Note: the PDK is modified. The flow below ran on IHP SG13G2 with a modified .lib file, in which the cells' delays, pin capacitances and power were randomly rescaled. The results are therefore not those of the original IHP SG13G2. The other PDK files (.lef, .gds, wire RC) are unchanged.

--- config.mk ---
export PLATFORM = ihp-sg13g2
export DESIGN_NAME = hit_detect
export DESIGN_NICKNAME = d
export VERILOG_FILES = /design/src/rtl/stg_pkg.sv /design/src/rtl/hitbox_cmp.sv /design/src/rtl/hit_detect.sv
export SDC_FILE = /design/constraint.sdc
export NUM_CORES = 1
export LEC_CHECK = 0
export ABC_AREA = 1
export BUFFER_PORTS_ARGS = -buffer_cell sg13g2_buf_2
export CORE_MARGIN = 25
export CORE_UTILIZATION = 25
export DETAILED_ROUTE_END_ITERATION = 6
export LIB_FILES = /design/modified/sg13g2_stdcell_typ_1p20V_25C.lib
export PLACE_DENSITY = 0.44
export SLEW_MARGIN = 5
export SYNTH_ARGS = -nofsm -noshare
export SYNTH_HDL_FRONTEND = slang
export SYNTH_SLANG_ARGS = --single-unit
--- constraint.sdc ---
create_clock -name clk -period 1.9 [get_ports clk]
set_input_delay 0.475 -clock clk [delete_from_list [all_inputs] [get_ports clk]]
set_output_delay 0.475 -clock clk [all_outputs]
set_load 0.05 [all_outputs]
--- src/rtl/stg_pkg.sv ---
// stg_pkg: shared hit_detect defaults (coordinate/index widths, hitbox size) and scan state encoding
package stg_pkg;
  localparam int COORD_W_D = 10;
  localparam int IDX_W_D = 6;
  localparam int HIT_R_D = 4;
  typedef enum logic [1:0] {IDLE, SCAN, DONE} state_t;
endpackage

--- src/rtl/hitbox_cmp.sv ---
// hitbox_cmp: combinational overlap test, hit iff |bx-ax|<=HIT_R and |by-ay|<=HIT_R; ports ax/ay, bx/by in, hit out
module hitbox_cmp #(
  parameter int COORD_W = 10,
  parameter int HIT_R = 4
) (
  input  logic [COORD_W-1:0] ax,
  input  logic [COORD_W-1:0] ay,
  input  logic [COORD_W-1:0] bx,
  input  logic [COORD_W-1:0] by,
  output logic               hit
);
  logic signed [COORD_W:0] dx, dy;
  logic [COORD_W:0] adx, ady;
  always_comb begin
    dx = $signed({1'b0, bx}) - $signed({1'b0, ax});
    dy = $signed({1'b0, by}) - $signed({1'b0, ay});
    adx = dx < 0 ? -dx : dx;
    ady = dy < 0 ? -dy : dy;
    hit = adx <= (COORD_W+1)'(HIT_R) && ady <= (COORD_W+1)'(HIT_R);
  end
endmodule

--- src/rtl/hit_detect.sv ---
// hit_detect: per-frame bullet scan vs player hitbox; ports clk/rst, frame_start, player_x/y, dead, bul_* stream in, is_hit/hit_kill/hit_idx/invuln/scan_done out (hit_count when HIT_STATS_EN defined)
module hit_detect
  import stg_pkg::*;
#(
  parameter int COORD_W = COORD_W_D,
  parameter int IDX_W = IDX_W_D,
  parameter int HIT_R = HIT_R_D,
  parameter int HOLD_CYCLES = 1000001,
  parameter int INVULN_FRAMES = 60
) (
  input  logic               clk,
  input  logic               rst,
  input  logic               frame_start,
  input  logic [COORD_W-1:0] player_x,
  input  logic [COORD_W-1:0] player_y,
  input  logic               dead,
  input  logic               bul_valid,
  output logic               bul_ready,
  input  logic [COORD_W-1:0] bul_x,
  input  logic [COORD_W-1:0] bul_y,
  input  logic               bul_last,
  output logic               is_hit,
  output logic               hit_kill,
  output logic [IDX_W-1:0]   hit_idx,
  output logic               invuln,
  output logic               scan_done
`ifdef HIT_STATS_EN
  ,output logic [7:0]        hit_count
`endif
);
  localparam int HW = $clog2(HOLD_CYCLES + 1);
  localparam int VW = $clog2(INVULN_FRAMES + 1);
  state_t state;
  logic [COORD_W-1:0] px, py;
  logic [IDX_W-1:0] idx, pidx;
  logic [HW-1:0] hold_cnt;
  logic [VW-1:0] inv_cnt;
  logic pending, overlap, take, hit_now;
  hitbox_cmp #(.COORD_W(COORD_W), .HIT_R(HIT_R)) u_cmp (
    .ax(px), .ay(py), .bx(bul_x), .by(bul_y), .hit(overlap)
  );
  assign bul_ready = state == SCAN;
  assign invuln = inv_cnt != '0;
  assign take = overlap && !pending && !invuln && !is_hit && !dead;
  assign hit_now = pending || take;
  // hit outputs are registered on the last transfer so they appear in the DONE cycle;
  // pending stays set into DONE where it arms the invulnerability window
  always_ff @(posedge clk) begin
    if (rst) begin
      state <= IDLE;
      px <= '0;
      py <= '0;
      idx <= '0;
      pidx <= '0;
      pending <= 1'b0;
      is_hit <= 1'b0;
      hold_cnt <= '0;
      inv_cnt <= '0;
      hit_kill <= 1'b0;
      hit_idx <= '0;
      scan_done <= 1'b0;
    end else begin
      scan_done <= 1'b0;
      hit_kill <= 1'b0;
      if (frame_start && invuln) inv_cnt <= inv_cnt - 1'b1;
      if (state == DONE && pending) inv_cnt <= VW'(INVULN_FRAMES);
      if (is_hit) begin
        hold_cnt <= hold_cnt - 1'b1;
        if (hold_cnt == HW'(1)) is_hit <= 1'b0;
      end
      if (frame_start) begin
        state <= SCAN;
        px <= player_x;
        py <= player_y;
        idx <= '0;
        pending <= 1'b0;
      end else if (state == SCAN && bul_valid) begin
        idx <= idx + 1'b1;
        if (take) begin
          pending <= 1'b1;
          pidx <= idx;
        end
        if (bul_last) begin
          state <= DONE;
          scan_done <= 1'b1;
          if (hit_now) begin
            is_hit <= 1'b1;
            hold_cnt <= HW'(HOLD_CYCLES);
            hit_kill <= 1'b1;
            hit_idx <= pending ? pidx : idx;
          end
        end
      end else if (state == DONE) begin
        state <= IDLE;
        pending <= 1'b0;
      end
    end
  end
`ifdef HIT_STATS_EN
  always_ff @(posedge clk) begin
    if (rst) hit_count <= '0;
    else if (hit_kill && hit_count != 8'hff) hit_count <= hit_count + 1'b1;
  end
`endif
endmodule
--- ihp-sg13g2_excerpts/config.mk ---
# Excerpt of ihp-sg13g2/config.mk
# A value set with ?= is a default, which the design's own settings replace.
export DONT_USE_CELLS += \
sg13g2_lgcp_1 \
sg13g2_sighold \
sg13g2_slgcp_1 \
sg13g2_dfrbp_2
export IO_PLACER_V ?= Metal2
export IO_PLACER_H ?= Metal3
export CORE_MARGIN ?= 17.5
export PLACE_DENSITY ?= 0.65
export MIN_ROUTING_LAYER    ?= Metal2
export MAX_ROUTING_LAYER    ?= Metal5
--- ihp-sg13g2_excerpts/tech.lef ---
# Excerpt of ihp-sg13g2/lef/sg13g2_tech.lef
LAYER Metal1
  TYPE ROUTING ;
  DIRECTION HORIZONTAL ;
  PITCH 0.42 ;
  WIDTH 0.16 ;
END Metal1
LAYER Metal2
  TYPE ROUTING ;
  DIRECTION VERTICAL ;
  PITCH 0.48 ;
  WIDTH 0.20 ;
END Metal2
LAYER Metal3
  TYPE ROUTING ;
  DIRECTION HORIZONTAL ;
  PITCH 0.42 ;
  WIDTH 0.20 ;
END Metal3
LAYER Metal4
  TYPE ROUTING ;
  DIRECTION VERTICAL ;
  PITCH 0.48 ;
  WIDTH 0.20 ;
END Metal4
LAYER Metal5
  TYPE ROUTING ;
  DIRECTION HORIZONTAL ;
  PITCH 0.42 ;
  WIDTH 0.20 ;
END Metal5
# Excerpt of ihp-sg13g2/lef/sg13g2_stdcell.lef
SITE CoreSite
  CLASS CORE ;
  SIZE 0.48 BY 3.78 ;
END CoreSite
--- ihp-sg13g2_excerpts/setRC.tcl ---
# Excerpt of ihp-sg13g2/setRC.tcl
# Resistance in kohm and capacitance in pF, per um of wire. Final timing uses extracted values instead.
set_layer_rc -layer Metal2 -resistance 2.53519E-03 -capacitance 1.69121E-04
set_layer_rc -layer Metal3 -resistance 1.54329E-03 -capacitance 1.82832E-04
set_layer_rc -layer Metal4 -resistance 6.31424E-04 -capacitance 1.66454E-04
set_layer_rc -layer Metal5 -resistance 6.84051E-04 -capacitance 8.57431E-05
set_wire_rc -signal -resistance 2.07259E-03 -capacitance 1.73072E-04
set_wire_rc -clock -resistance 2.48603E-03 -capacitance 1.44812E-04
--- ihp-sg13g2_excerpts/modified/cells.lib ---
/* Modified .lib (not the original IHP SG13G2 values) */
/* An excerpt, not the whole library; the values are the modified ones that the flow read. It holds,
   for a selection of cell families, the type with the most instances after synthesis of the first
   run. It also covers part of the worst setup path after synthesis of the first run. Delay tables
   are given for some arcs of that path, cut to the rows and columns near its slews and loads. The
   other tables are samples, cut to their first index points. Other cells, attributes and tables are
   omitted. */
/* /design/modified/sg13g2_stdcell_typ_1p20V_25C.lib (modified) */
library (sg13g2_stdcell_typ_1p20V_25C) {
  delay_model : table_lookup;
  capacitive_load_unit (1,pf);
  leakage_power_unit : "1pW";
  time_unit : "1ns";
  voltage_unit : "1V";
  nom_voltage : 1.2;
  power_lut_template (POWER_7x7ds1) {
    variable_1 : input_transition_time;
    variable_2 : total_output_net_capacitance;
  }
  lu_table_template (TIMING_DELAY_7x7ds1) {
    variable_1 : input_net_transition;
    variable_2 : total_output_net_capacitance;
  }
  power_lut_template (passive_POWER_7x1ds1) {
    variable_1 : input_transition_time;
  }
  cell (sg13g2_a21oi_1) {
    area : 9.072;
    cell_leakage_power : 68.6862;
    pin (Y) {
      direction : "output";
      function : "!((A1*A2)+B1)";
      timing () {
        related_pin : "A1";
        timing_sense : negative_unate;
        timing_type : combinational;
        cell_rise (TIMING_DELAY_7x7ds1) {
          index_1 ("0.0186, 0.0966, 0.174");
          index_2 ("0.001, 0.0234");
          values ( \
            "0.0473793, 0.18049", \
            "0.0733743, 0.213274", \
            "0.087604, 0.240837" \
          );
        }
      }
    }
    pin (A1) {
      direction : "input";
      capacitance : 0.00313448;
    }
    pin (A2) {
      direction : "input";
      capacitance : 0.00317147;
    }
    pin (B1) {
      direction : "input";
      capacitance : 0.00299342;
    }
  }
  cell (sg13g2_and3_1) {
    area : 12.7008;
    cell_leakage_power : 117.33;
    pin (X) {
      direction : "output";
      function : "(A*B*C)";
      timing () {
        related_pin : "A";
        timing_sense : positive_unate;
        timing_type : combinational;
        cell_rise (TIMING_DELAY_7x7ds1) {
          index_1 ("0.0186, 0.0966");
          index_2 ("0.001, 0.0234");
          values ( \
            "0.116871, 0.21516", \
            "0.15821, 0.257163" \
          );
        }
      }
    }
    pin (A) {
      direction : "input";
      capacitance : 0.00202858;
    }
    pin (B) {
      direction : "input";
      capacitance : 0.00201153;
    }
    pin (C) {
      direction : "input";
      capacitance : 0.00201798;
    }
  }
  cell (sg13g2_buf_1) {
    area : 7.2576;
    cell_leakage_power : 90.4599;
    pin (X) {
      direction : "output";
      function : "A";
    }
    pin (A) {
      direction : "input";
      capacitance : 0.00187861;
    }
  }
  cell (sg13g2_buf_4) {
    area : 14.5152;
    pin (X) {
      direction : "output";
      function : "A";
      timing () {
        related_pin : "A";
        timing_sense : positive_unate;
        timing_type : combinational;
        cell_fall (TIMING_DELAY_7x7ds1) {
          index_1 ("0.0186, 0.0966");
          index_2 ("0.001, 0.0936");
          values ( \
            "0.063069, 0.127912", \
            "0.100844, 0.166706" \
          );
        }
      }
    }
    pin (A) {
      direction : "input";
      capacitance : 0.00307278;
    }
  }
  cell (sg13g2_dfrbpq_1) {
    area : 48.9888;
    cell_leakage_power : 229.732;
    pin (Q) {
      direction : "output";
      function : "IQ";
      timing () {
        related_pin : "CLK";
        timing_sense : non_unate;
        timing_type : rising_edge;
        cell_rise (TIMING_DELAY_7x7ds1) {
          index_1 ("0.0186, 0.0966");
          index_2 ("0.001, 0.0234");
          values ( \
            "0.15006, 0.212694", \
            "0.186128, 0.249314" \
          );
        }
      }
    }
    pin (CLK) {
      direction : "input";
      capacitance : 0.00276968;
      internal_power () {
        rise_power (passive_POWER_7x1ds1) {
          index_1 ("0.0186, 0.0966, 0.174");
          values ( \
            "0.0117096, 0.0113001, 0.0113281" \
          );
        }
      }
    }
    pin (D) {
      direction : "input";
      capacitance : 0.00141962;
    }
    pin (RESET_B) {
      direction : "input";
      capacitance : 0.00508666;
    }
    ff (IQ,IQN) {
      clear : "RESET_B'";
      clocked_on : "CLK";
      next_state : "D";
    }
  }
  cell (sg13g2_inv_1) {
    area : 5.4432;
    cell_leakage_power : 35.9118;
    pin (Y) {
      direction : "output";
      function : "!(A)";
      internal_power () {
        related_pin : "A";
        rise_power (POWER_7x7ds1) {
          index_1 ("0.0186, 0.0966");
          index_2 ("0.001, 0.0234");
          values ( \
            "0.00183723, 0.00236256", \
            "0.00183668, 0.00207013" \
          );
        }
      }
    }
    pin (A) {
      direction : "input";
      capacitance : 0.00295347;
    }
  }
  cell (sg13g2_inv_2) {
    area : 7.2576;
    pin (Y) {
      direction : "output";
      function : "!(A)";
      timing () {
        related_pin : "A";
        timing_sense : negative_unate;
        timing_type : combinational;
        cell_rise (TIMING_DELAY_7x7ds1) {
          index_1 ("0.0186, 0.0966");
          index_2 ("0.001, 0.0468");
          values ( \
            "0.0132325, 0.0623836", \
            "0.024911, 0.0937698" \
          );
        }
      }
    }
    pin (A) {
      direction : "input";
      capacitance : 0.00584513;
    }
  }
  cell (sg13g2_nand2_1) {
    area : 7.2576;
    cell_leakage_power : 37.373;
    pin (Y) {
      direction : "output";
      function : "!(A*B)";
      internal_power () {
        related_pin : "B";
        rise_power (POWER_7x7ds1) {
          index_1 ("0.0186, 0.0966");
          index_2 ("0.001, 0.0234");
          values ( \
            "0.00184142, 0.0019807", \
            "0.00169741, 0.0018522" \
          );
        }
      }
    }
    pin (A) {
      direction : "input";
      capacitance : 0.00256848;
    }
    pin (B) {
      direction : "input";
      capacitance : 0.00265053;
    }
  }
  cell (sg13g2_nand2_2) {
    area : 10.8864;
    pin (Y) {
      direction : "output";
      function : "!(A*B)";
      timing () {
        related_pin : "A";
        timing_sense : negative_unate;
        timing_type : combinational;
        cell_rise (TIMING_DELAY_7x7ds1) {
          index_1 ("0.0186, 0.0966");
          index_2 ("0.001, 0.0468, 0.078");
          values ( \
            "0.0157425, 0.0667537, 0.100151", \
            "0.0300084, 0.099601, 0.134157" \
          );
        }
        cell_fall (TIMING_DELAY_7x7ds1) {
          index_1 ("0.0186, 0.0966, 0.174");
          index_2 ("0.001, 0.0468, 0.078");
          values ( \
            "0.0213744, 0.098935, 0.150138", \
            "0.0374714, 0.130811, 0.182637", \
            "0.0465537, 0.158499, 0.213504" \
          );
        }
      }
    }
    pin (A) {
      direction : "input";
      capacitance : 0.00497654;
    }
    pin (B) {
      direction : "input";
      capacitance : 0.00508469;
    }
  }
  cell (sg13g2_nor2_1) {
    area : 7.2576;
    cell_leakage_power : 39.8033;
    pin (Y) {
      direction : "output";
      function : "!(A+B)";
    }
    pin (A) {
      direction : "input";
      capacitance : 0.0026758;
    }
    pin (B) {
      direction : "input";
      capacitance : 0.00256877;
    }
  }
  cell (sg13g2_nor2_2) {
    area : 10.8864;
    pin (Y) {
      direction : "output";
      function : "!(A+B)";
      timing () {
        related_pin : "A";
        timing_sense : negative_unate;
        timing_type : combinational;
        cell_rise (TIMING_DELAY_7x7ds1) {
          index_1 ("0.0186, 0.0966");
          index_2 ("0.001, 0.0234");
          values ( \
            "0.0338794, 0.0913346", \
            "0.0539462, 0.117732" \
          );
        }
      }
    }
    pin (A) {
      direction : "input";
      capacitance : 0.00510692;
    }
    pin (B) {
      direction : "input";
      capacitance : 0.0049318;
    }
  }
  cell (sg13g2_o21ai_1) {
    area : 9.072;
    cell_leakage_power : 53.1888;
    pin (Y) {
      direction : "output";
      function : "!((A1+A2)*B1)";
      timing () {
        related_pin : "A2";
        timing_sense : negative_unate;
        timing_type : combinational;
        cell_rise (TIMING_DELAY_7x7ds1) {
          index_1 ("0.0186, 0.0966");
          index_2 ("0.001, 0.0234, 0.039");
          values ( \
            "0.0491264, 0.181746, 0.271938", \
            "0.0738338, 0.211673, 0.302161" \
          );
        }
      }
    }
    pin (A1) {
      direction : "input";
      capacitance : 0.00279839;
    }
    pin (A2) {
      direction : "input";
      capacitance : 0.0027727;
    }
    pin (B1) {
      direction : "input";
      capacitance : 0.00266399;
    }
  }
  cell (sg13g2_tiehi) {
    area : 7.2576;
    cell_leakage_power : 26.7104;
    pin (L_HI) {
      direction : "output";
      function : "1";
    }
  }
  cell (sg13g2_xnor2_1) {
    area : 14.5152;
    cell_leakage_power : 175.29;
    pin (Y) {
      direction : "output";
      function : "!(A^B)";
      timing () {
        related_pin : "B";
        timing_sense : non_unate;
        timing_type : combinational;
        cell_rise (TIMING_DELAY_7x7ds1) {
          index_1 ("0.0186, 0.0966");
          index_2 ("0.001, 0.0234");
          values ( \
            "0.0608106, 0.232471", \
            "0.0973164, 0.278928" \
          );
        }
      }
    }
    pin (A) {
      direction : "input";
      capacitance : 0.00489096;
    }
    pin (B) {
      direction : "input";
      capacitance : 0.00442683;
    }
  }
}
The following results are with the modified .lib, not the original.
======== Word level (Yosys, flattened, before mapping) ========
Cells that the tools add are included.
W data, S select, Z words.
word-level totals
  bits in registers ....................... 70
  bits in latches ......................... 0
  RAM bits ................................ 0
  ROM bits ................................ 0
  bits of input ports ..................... 46
  output and inout bits ................... 11
  word-level logic and storage cells ...... 85
  memories kept ........................... 0
cells by class
  add/sub/neg operators ................... 7
  $mul .................................... 0
  divide/modulo/power cells ............... 0
  $lt $le $gt $ge ......................... 4
  eq/ne operators ......................... 6
  shifts and indexed selects .............. 0
  multiplexer cells ....................... 25
  bitwise logic cells ..................... 3
  reductions and logical operators ........ 26
operator list
  cell                     number
  $mux W20                 5
  $le A11 B3 Y1 const B    2
  $lt A11 B1 Y1 const B    2
  $mux W11                 2
  $neg A11 Y11             2
  $sub A10 B10 Y11         2
  $eq A20 B1 Y1 const B    1
  $sub A20 B1 Y20 const B  1
  $mux W6                  3
  $mux W1                  12
  $logic_and A1 B1 Y1      8
  $add A6 B1 Y6 const B    1
  $mux W2                  3
  $reduce_and A2 Y1        3
  $reduce_bool A6 Y1       1
  $sub A6 B1 Y6 const B    1
  $logic_not A1 Y1         4
  $ne A2 B2 Y1 const B     2
  $reduce_and A4 Y1        1
  $reduce_bool A2 Y1       2
  $reduce_or A2 Y1         2
  $reduce_or A4 Y1         1
  $ne A3 B3 Y1 const B     1
  $not A1 Y1               3
  other kinds (6)          6

======== Longest topological paths before layout ========
Gate-level depths: netlist of the first run.
  depth after elaboration ................. 14
  gate-level depth with buffers ........... 29
  mapped depth without buffers ............ 28

======== Hierarchy ========
A second synthesis of the first run with hierarchy kept.
second synthesis, totals
  cells, all modules ...................... 641
  area total of the unflattened synthesis .. 8150.3 um^2
modules (own cells, without submodules)
  module      instances  cells an instance  area an instance (um^2)  seq. area each (um^2)
  hit_detect  1          410                6138.1                   3429.2
  hitbox_cmp  1          231                2012.2                   0.0

======== Worst setup path after synthesis of the first run ========
No wires, ideal clock.
  path type ............................... input to register
  start ................................... input port bul_x[0]
  end ..................................... register pidx[0]
  library setup time ...................... 0.112 ns
  arrival time ............................ 1.637 ns
  data required time ...................... 1.788 ns
  path slack .............................. 0.151 ns
  stages on the path ...................... 23
  path buffers ............................ 1
  cells stage by stage .................... inv_2 > nand2_1 > nand2_1 > nand2_1 > nand2_1 > nand2_2 > xnor2_1 > nand2b_2 > nor2_2 > nand2_2 > nor2_2 > nand2_2 > o21ai_1 > inv_1 > nand2b_2 > nand2_2 > nor2_2 > nand2_2 > nor2_2 > nand3_1 > buf_4 > nand2_2 > nor2b_2
on the way
  word-level cells in the longest chain between the ends .. 10
  elaborated cells on any way between the ends .. 11
  those cells by class .................... 2 x add/sub; 2 x order compare; 1 x mux; 6 x reduce/logical
ends and longest elaborated chain
  item                                           RTL line          source
  start: declaration                             hit_detect.sv:19  input logic [COORD_W-1:0] bul_x,
  $sub A10 B10 Y11 (*)                           hitbox_cmp.sv:15  dx = $signed({1'b0, bx}) - $signed({1'b0, ax});
  $neg A11 Y11 or $lt A11 B1 Y1 (tied branches)  hitbox_cmp.sv:17  adx = dx < 0 ? -dx : dx;
  $mux W11 (*)                                   hitbox_cmp.sv:17
  $le A11 B3 Y1 (*)                              hitbox_cmp.sv:19  hit = adx <= (COORD_W+1)'(HIT_R) && ady <= (COORD_W+1)'(HIT_R);
  $logic_and A1 B1 Y1 (*)                        hitbox_cmp.sv:19
  $logic_and A1 B1 Y1 (*) (4 in a row)           hit_detect.sv:44  assign take = overlap && !pending && !invuln && !is_hit && !dead;
  $reduce_and A3 Y1 (no source line) (*)         -
  end signal: assignment                         hit_detect.sv:81  pidx <= idx;
  end: declaration                               hit_detect.sv:35  logic [IDX_W-1:0] idx, pidx;
Mark *: on every way between the ends. The rest lies on a longest branch, timed or not.
A chain may end at the register's enable or synchronous reset.

======== Worst setup path in the final report of the first run ========
  start ................................... input port bul_y[1]
  end ..................................... register pidx[4]
on the way
  word-level cells in the longest chain between the ends .. 10
  elaborated cells on any way between the ends .. 11
  those cells by class .................... 2 x add/sub; 2 x order compare; 1 x mux; 6 x reduce/logical
ends and longest elaborated chain
  item                                           RTL line          source
  start: declaration                             hit_detect.sv:20  input logic [COORD_W-1:0] bul_y,
  $sub A10 B10 Y11 (*)                           hitbox_cmp.sv:16  dy = $signed({1'b0, by}) - $signed({1'b0, ay});
  $neg A11 Y11 or $lt A11 B1 Y1 (tied branches)  hitbox_cmp.sv:18  ady = dy < 0 ? -dy : dy;
  $mux W11 (*)                                   hitbox_cmp.sv:18
  $le A11 B3 Y1 (*)                              hitbox_cmp.sv:19
  $logic_and A1 B1 Y1 (*)                        hitbox_cmp.sv:19
  $logic_and A1 B1 Y1 (*) (4 in a row)           hit_detect.sv:44
  $reduce_and A3 Y1 (no source line) (*)         -
Marks and branches as above.

======== The excerpt's cells in the synthesized netlist of the first run ========
cells by type
  cell              number  area of all instances (um^2)
  nand2_1           166     1204.8
  inv_1             111     604.2
  dfrbpq_1          70      3429.2
  o21ai_1           45      408.2
  nor2_1            44      319.3
  a21oi_1           28      254.0
  nand2_2           23      250.4
  xnor2_1           15      217.7
  buf_1             13      94.3
  nor2_2            7       76.2
  inv_2             3       21.8
  buf_4             2       29.0
  and3_1            1       12.7
  tiehi             1       7.3
  other types (12)  140     1446.0
  total             669     8375.2

======== Worst setup path after synthesis of the first run, arc by arc ========
No wires, ideal clock.
launch
  path type ............................... input to register
  input arrival ........................... 0.4750 ns
arcs
  cell      arc       edges         input slew (ns)  load capacitance (pF)  arc delay (ns)
  inv_2     A -> Y    fall -> rise  0.0000           0.0052                 0.0146
  nand2_1   A -> Y    rise -> fall  0.0110           0.0026                 0.0264
  nand2_1   B -> Y    fall -> rise  0.0229           0.0052                 0.0309
  nand2_1   A -> Y    rise -> fall  0.0271           0.0069                 0.0447
  nand2_1   A -> Y    fall -> rise  0.0404           0.0051                 0.0318
  nand2_2   A -> Y    rise -> fall  0.0270           0.0069                 0.0334
  xnor2_1   B -> Y    fall -> rise  0.0267           0.0104                 0.1375
  nand2b_2  B -> Y    rise -> fall  0.1580           0.0130                 0.0729
  nor2_2    A -> Y    fall -> rise  0.0562           0.0051                 0.0545
  nand2_2   A -> Y    rise -> fall  0.0369           0.0099                 0.0410
  nor2_2    B -> Y    fall -> rise  0.0344           0.0053                 0.0420
  nand2_2   B -> Y    rise -> fall  0.0370           0.0077                 0.0417
  o21ai_1   A2 -> Y   fall -> rise  0.0311           0.0082                 0.0962
  inv_1     A -> Y    rise -> fall  0.0991           0.0049                 0.0398
  nand2b_2  B -> Y    fall -> rise  0.0271           0.0051                 0.0218
  nand2_2   A -> Y    rise -> fall  0.0224           0.0048                 0.0287
  nor2_2    B -> Y    fall -> rise  0.0214           0.0051                 0.0381
  nand2_2   A -> Y    rise -> fall  0.0355           0.0052                 0.0322
  nor2_2    A -> Y    fall -> rise  0.0243           0.0207                 0.0863
  nand3_1   A -> Y    rise -> fall  0.0927           0.0029                 0.0623
  buf_4     A -> X    fall -> fall  0.0478           0.0294                 0.0972
  nand2_2   A -> Y    fall -> rise  0.0382           0.0024                 0.0210
  nor2b_2   B_N -> Y  rise -> rise  0.0147           0.0014                 0.0670
at the end point
  arrival time ............................ 1.6369 ns
  data required time ...................... 1.7876 ns
  path slack .............................. 0.1507 ns

The following results are with the modified .lib, not the original.
==> flow_metrics.env, run 1 <==
export IMPL_synthCells=669
export IMPL_maxSlewViolCount=0
export IMPL_min_delay_path_depth=2
export IMPL_syn_area_um2=8375
export IMPL_cts_root_buffer="buf_8"
export IMPL_p_leak_nw=677.0
export IMPL_viasPerCell=4.721
export IMPL_worst_clock_skew_ns=0.004539
export IMPL_rsz0062_at_grt="no"
export IMPL_hold_end="hit_idx[2]$_SDFFE_PP0P_"
export IMPL_rr_endpoint="pidx[4]$_SDFFE_PP0P_"
export IMPL_path_max_fanout=5
export IMPL_synth_cell_types=26
export IMPL_grt_pass1_vias=4261
export IMPL_power_switching_mw=0.8917
export IMPL_reg2reg_slack_ns=0.29
export IMPL_clockPowerShare_pct=37.0
export IMPL_dieWidth_um=233.0
export IMPL_wl_per_cell_um=18.53
export IMPL_synth_avg_cell_area_um2=12.52
export IMPL_area_delta_synth_final_pct=26.15
export IMPL_grt_first_pass_wirelength_um=25880
export IMPL_gp_congestion=0.4901
export IMPL_clockBufferDepth=2
export IMPL_cts_tree="done"
export IMPL_clkSinkCount=70
export IMPL_cts_resized=0
export IMPL_grt_start_max_net_pins=17
export IMPL_drv_fanout=1
export IMPL_tightest_slew_ns=0.2419
export IMPL_total_power_mw=4.466
export IMPL_grt_overflow=0
export IMPL_synthFlopType="dfrbpq_1"
export IMPL_dieArea_um2=54310
export IMPL_insertion_delay_ns=0.28
export IMPL_drtAntennaViolNets=0
export IMPL_swShare_pct=19.97
export IMPL_yosysTopAreaCell="dfrbpq_1"
export IMPL_worstSetupPathType="in2reg"
export IMPL_route_detailed_drc=0
export IMPL_worstPathRequired_ns=2.07
export IMPL_antenna_found_initial=0
export IMPL_fin_tns_setup_ns=0
export IMPL_drt_iter0_drc=159
export IMPL_post_route_util_pct=31.92
export IMPL_rows=48
export IMPL_cp_arrival_ns=1.84
export IMPL_holdCritPathClass="reg2reg"
export IMPL_io_pins=57
export IMPL_postLayoutCellArea_um2=10570
export IMPL_p_seq_share_pct=49.9
export IMPL_end_kind="flip-flop"
export IMPL_internal_power_mw=3.574
export IMPL_period_share_pct=88.26
export IMPL_fin_nets=913
export IMPL_slew_headroom_pct=90.35
export IMPL_core_region_area_um2=33090
export IMPL_min_from="hit_idx[2]$_SDFFE_PP0P_"
export IMPL_drt_total_wl_um=16220
export IMPL_dr_pass1_iters=4
export IMPL_synth_top_cell_area_share_pct=40.94
export IMPL_post_cts_setup_buffers=0
export IMPL_r2r_start="py[3]$_SDFFE_PP0P_"
export IMPL_ff2ff_path_depth=15
export IMPL_violations="max-fanout violations"
export IMPL_setup_viol=0
export IMPL_ir_worst_vdd_mv=11.10
export IMPL_status="finished with violations"
export IMPL_die_h_um=233.0
export IMPL_period_needed_ns=1.677
export IMPL_synthTopCellsByArea="dfrbpq_1 (41%), nand2_1 (14%), inv_1 (7.2%)"
export IMPL_num_vias=4131
export IMPL_maxCapViolCount=0
export IMPL_grt_usage_pct=4.125
export IMPL_cts_buffers=17
export IMPL_diodes=0
export IMPL_cp_start_kind="primary input"
export IMPL_power_frac_comb_pct=13.1
export IMPL_p_per_area_nw_per_um2=422.7
export IMPL_path_clk_slew_ns=0.03
export IMPL_hold_buffers=0
export IMPL_fillCellCount=2333
export IMPL_synth_ff_latch_count=70
export IMPL_ys_top_cells_by_count="nand2_1 (166), inv_1 (111), dfrbpq_1 (70), nand3_1 (45), o21ai_1 (45)"
export IMPL_fmax_ghz=0.5963
export IMPL_nWellTaps=0
export IMPL_synth_most_common_cell="nand2_1"
export IMPL_drive_above_1_share_pct=15.77
export IMPL_ys_seq_area_share_pct=40.94
export IMPL_place_area_um2=9751
export IMPL_portBuffers=56
export IMPL_yosysWarnings=1
export IMPL_hpwl_um=13430
export IMPL_start_util_pct=25.31
export IMPL_hold_violations=0
export IMPL_h_tree_depth=4
==> registers in the layout, indices dropped and copies added, names as in the netlist <==
name and count:
idx 6, inv_cnt 6, pidx 6, hold_cnt 20, scan_done 1, hit_kill 1, px 10, hit_idx 6
pending 1, state 2, is_hit 1, py 10
==> cells by family (layout without fill, tap and decap cells) <==
| kind of cell | count (synthesis) | count (layout) | synth area share, % |
|---|---|---|---|
| flops | 70 | 70 | 40.94 |
| xor+xnor | 21 | 21 | 3.640 |
| compound gates | 75 | 75 | 8.166 |
| other cells | 1 | 70 | 0.08666 |
| buf+inv | 131 | 268 | 9.510 |
| simple gates | 371 | 371 | 37.65 |
==> per-stage QoR <==
stage	setup WS, ns	hold slack (ns)	instances
floorplan	0.1507	0.2596	738
global placement	-0.07178	0.2491	848
detailed placement	-0.07668	0.2507	848
CTS	0.1421	0.2596	875
global route	0.008104	0.2761	875
finish	0.2231	0.2545	875
==> metal layers <==
metal	routed length [µm]	track usage, %
Metal5	0	0
Metal4	68	0
Metal3	6790	6.467
Metal2	9360	10.45
==> critical path, stage by stage <==
cell and delay, ns:
buf_2 0.07, inv_1 0.02, nand2_1 0.02, nand2_1 0.04
nand2_1 0.03, nand2_1 0.05, nand2_2 0.03, nand2_1 0.04
nand2_1 0.04, nand2_1 0.03, nand2_1 0.03, nand3_1 0.06
nand2_1 0.04, nand3_1 0.06, nand2_1 0.04, nand2_1 0.06
buf_1 0.11, nand2_1 0.03, nand2_1 0.03, nand2_1 0.04
nand4_1 0.10, nor2_2 0.08, nand3_1 0.07, buf_2 0.13
nand2_2 0.03, nor2b_2 0.07
==> worst max path at each step <==
stage / from / end / slack (ns) / depth (start not counted)
after global placement: bul_y[1] / pidx[2]$_SDFFE_PP0P_ / -0.07 / 20
after floorplan: bul_x[0] / pidx[0]$_SDFFE_PP0P_ / 0.15 / 23
final: bul_y[1] / pidx[4]$_SDFFE_PP0P_ / 0.22 / 26
after detailed placement: bul_y[1] / pidx[2]$_SDFFE_PP0P_ / -0.08 / 26
after CTS: inv_cnt[0]$_SDFFE_PP0P_ / hold_cnt[18]$_SDFF_PP0_ / 0.14 / 24
after global routing: bul_y[1] / hold_cnt[14]$_SDFF_PP0_ / 0.008 / 29
==> cell type report <==
type / count / area (µm²) / share of cell area, %
multi-input cells: 467 / 4153 / 39.31
flip-flops and latches: 70 / 3429 / 32.46
repair buffers: 127 / 1045 / 9.892
clock buffers: 17 / 749.3 / 7.093
inverters: 114 / 626.0 / 5.925
tie cells: 70 / 508.0 / 4.808
clock inverters: 10 / 54.43 / 0.5152
==> layout by cell type, fill, tap and decap left out <==
master	count
nor3_1	5
xor2_1	6
xnor2_1	15
nor2b_2	16
nor4_1	2
nand4_1	11
nand3b_1	3
and3_1	1
buf_2	68
a21oi_1	28
nor2_1	44
inv_1	121
o21ai_1	45
nand2b_2	3
nor2_2	7
dfrbpq_1	70
tiehi	70
inv_2	3
buf_8	1
nand3_1	45
a22oi_1	2
nor4_2	1
nand2_2	23
buf_1	59
nor2b_1	9
nand2_1	166
nand2b_1	35
buf_16	16
==> power by group through the flow <==
stage / clock (mW) / combinational, mW / sequential [mW]
after global routing: 1.76 / 0.683 / 2.23
after global placement: 0 / 0.597 / 2.25
final: 1.65 / 0.585 / 2.23
after detailed placement: 0 / 0.592 / 2.25
after CTS: 1.70 / 0.596 / 2.23
after floorplan: 0 / 0.412 / 2.24
Note: power is estimated with default switching activity, not from simulation.
==> inputs of run 2 (changes only) <==
- CELL_PAD_IN_SITES_DETAIL_PLACEMENT: not set -> 1
- CELL_PAD_IN_SITES_GLOBAL_PLACEMENT: not set -> 2
- PLACE_DENSITY: 0.44 -> 0.63
The following results are with the modified .lib, not the original.
==> run 2 against run 1 <==
Against the previous run: the run still ends with max-fanout violations unresolved; clock skew about the same; combinational power grew 2%; worst hold slack improved by 0.0066 ns; final cell count shrank 0.23%; wire length rose by 13%; largest cell class unchanged.
==> flow_metrics.env, run 2 (synthesized netlist as in run 1, its figures left out) <==
export IMPL_min_from="hit_idx[4]$_SDFFE_PP0P_"
export IMPL_dieWidth_um=233.0
export IMPL_hold_violations=0
export IMPL_period_needed_ns=1.702
export IMPL_mostFrequentLayoutCells="nand2_1 (166), inv_1 (121), dfrbpq_1 (70), tiehi (70), buf_2 (63)"
export IMPL_total_power_mw=4.500
export IMPL_place_inst=846
export IMPL_hold_end="hit_idx[4]$_SDFFE_PP0P_"
export IMPL_routedLengthmetal2_um=10080
export IMPL_wl_metal3_um=8172
export IMPL_metal4_length_um=137
export IMPL_route_detailed_drc=0
export IMPL_cts_buffers=17
export IMPL_violations="max-fanout violations"
export IMPL_worstSetupPathType="in2reg"
export IMPL_worstPathRequired_ns=2.07
export IMPL_viasPerCell=4.942
export IMPL_cts_root_buffer="buf_8"
export IMPL_path_clk_slew_ns=0.03
export IMPL_wl_per_cell_um=21.06
export IMPL_crit_start="bul_x[2]"
export IMPL_fin_ws_ns=0.1975
export IMPL_top_regs="hold_cnt x20, px x10, py x10"
export IMPL_fin_nets=911
export IMPL_hpwl_um=15390
export IMPL_start_util_pct=25.31
export IMPL_fin_tns_setup_ns=0
export IMPL_worst_clock_skew_ns=0.004077
export IMPL_grt_pass1_vias=4817
export IMPL_r2r_start="px[2]$_SDFFE_PP0P_"
export IMPL_area_delta_synth_final_pct=25.91
export IMPL_maxSlewViolCount=0
export IMPL_largest_reg_flops=20
export IMPL_setup_viol=0
export IMPL_stdcell_count=873
export IMPL_ff2ff_path_depth=28
export IMPL_grt_start_max_net_pins=17
export IMPL_end_kind="flip-flop"
export IMPL_largest_register="hold_cnt"
export IMPL_period_share_pct=89.60
export IMPL_cp_arrival_ns=1.87
export IMPL_diodes=0
export IMPL_hold_buffers=0
export IMPL_reg2reg_slack_ns=0.27
export IMPL_rows=48
export IMPL_dieArea_um2=54310
export IMPL_status="finished with violations"
export IMPL_min_delay_path_depth=2
export IMPL_nWellTaps=0
export IMPL_drv_fanout=1
export IMPL_num_vias=4314
export IMPL_layout_commonest_cell="nand2_1"
export IMPL_dp_slack_ns=-0.1660
export IMPL_die_h_um=233.0
export IMPL_grt_first_pass_wirelength_um=29620
export IMPL_rsz0062_at_grt="no"
export IMPL_drive_above_1_share_pct=15.35
export IMPL_core_region_area_um2=33090
export IMPL_grt_usage_pct=4.720
export IMPL_p_per_area_nw_per_um2=426.8
export IMPL_dr_pass1_iters=4
export IMPL_cts_resized=0
export IMPL_rr_endpoint="hold_cnt[16]$_SDFF_PP0_"
export IMPL_maxCapViolCount=0
export IMPL_drtAntennaViolNets=0
export IMPL_drt_iter0_drc=158
export IMPL_cts_tree="done"
export IMPL_drt_total_wl_um=18390
export IMPL_p_leak_nw=647.3
export IMPL_antenna_found_initial=0
export IMPL_holdCritPathClass="reg2reg"
export IMPL_h_tree_depth=4
export IMPL_clockBufferDepth=2
export IMPL_fmax_ghz=0.5874
export IMPL_ir_worst_vdd_mv=4.717
export IMPL_path_max_fanout=8
export IMPL_cp_start_kind="primary input"
export IMPL_portBuffers=56
export IMPL_clkSinkCount=70
export IMPL_gp_congestion=0.4902
export IMPL_insertion_delay_ns=0.28
export IMPL_tightest_slew_ns=0.2472
export IMPL_post_cts_setup_buffers=0
export IMPL_grt_overflow=0
export IMPL_slew_headroom_pct=90.14
export IMPL_io_pins=57
==> run 2: cell count changes in the layout (fill, tap and decap cells not counted), sizes merged <==
| cell | delta |
|---|---|
| buf | -2 |
==> run 2: worst max path at each step <==
stage	endpoint	cells after the start
6_report	hold_cnt[16]$_SDFF_PP0_	28
5_1_grt	hold_cnt[14]$_SDFF_PP0_	30
4_1_cts	hit_idx[1]$_SDFFE_PP0P_	27
3_5_place_dp	hit_idx[1]$_SDFFE_PP0P_	27
3_3_place_gp	hold_cnt[17]$_SDFF_PP0_	28
2_1_floorplan	pidx[0]$_SDFFE_PP0P_	23
==> run 2: worst max-delay path, cell delays in order <==
cell	delay [ns]
buf_2	0.07
nand2_2	0.03
nor2b_2	0.09
nand2_1	0.05
nand2_2	0.03
nand2_1	0.04
nand2_1	0.05
nand2_1	0.05
nand2_2	0.04
nand2_2	0.04
nand2_1	0.03
nand2_1	0.05
nand2_1	0.05
nand2_2	0.08
nand2_1	0.04
nand2_1	0.04
inv_1	0.02
nand3_1	0.06
nor2_2	0.07
nand3_1	0.06
nor2b_1	0.08
nand2_2	0.04
nand2_2	0.03
nand2_2	0.07
buf_2	0.12
nand2b_1	0.03
nand2_1	0.04
inv_1	0.02
==> run 2: through the flow <==
step                util [%]  hold WS, ns  area [µm²]
global route           31.86       0.2754       10550
finish                 31.86       0.2610       10550
CTS                    31.81       0.2675       10530
floorplan                  -       0.2596        8876
detailed placement     29.39       0.2605        9725
global placement       29.39       0.2543        9725
==> run 2: final cells by class <==
type | count | area, µm²
repair buffers | 125 | 1022
tie cells | 70 | 508.0
clock buffers | 17 | 749.3
fillers | 2548 | 22550
flip-flops and latches | 70 | 3429
clock inverters | 10 | 54.43
multi-input cells | 467 | 4157
inverters | 114 | 626.0
==> run 2: power by group <==
part | switching, mW | internal [mW]
logic | 0.375 | 0.221
clock network | 0.526 | 1.15
registers | 0.0279 | 2.20
==> run 2: layer usage <==
metal	up-vias	track usage, %	part of all wire [%]
Metal4	0	0	0.75
Metal1	2445	-	-
Metal2	1850	11.50	55
Metal3	19	7.761	44
Metal5	-	0	0
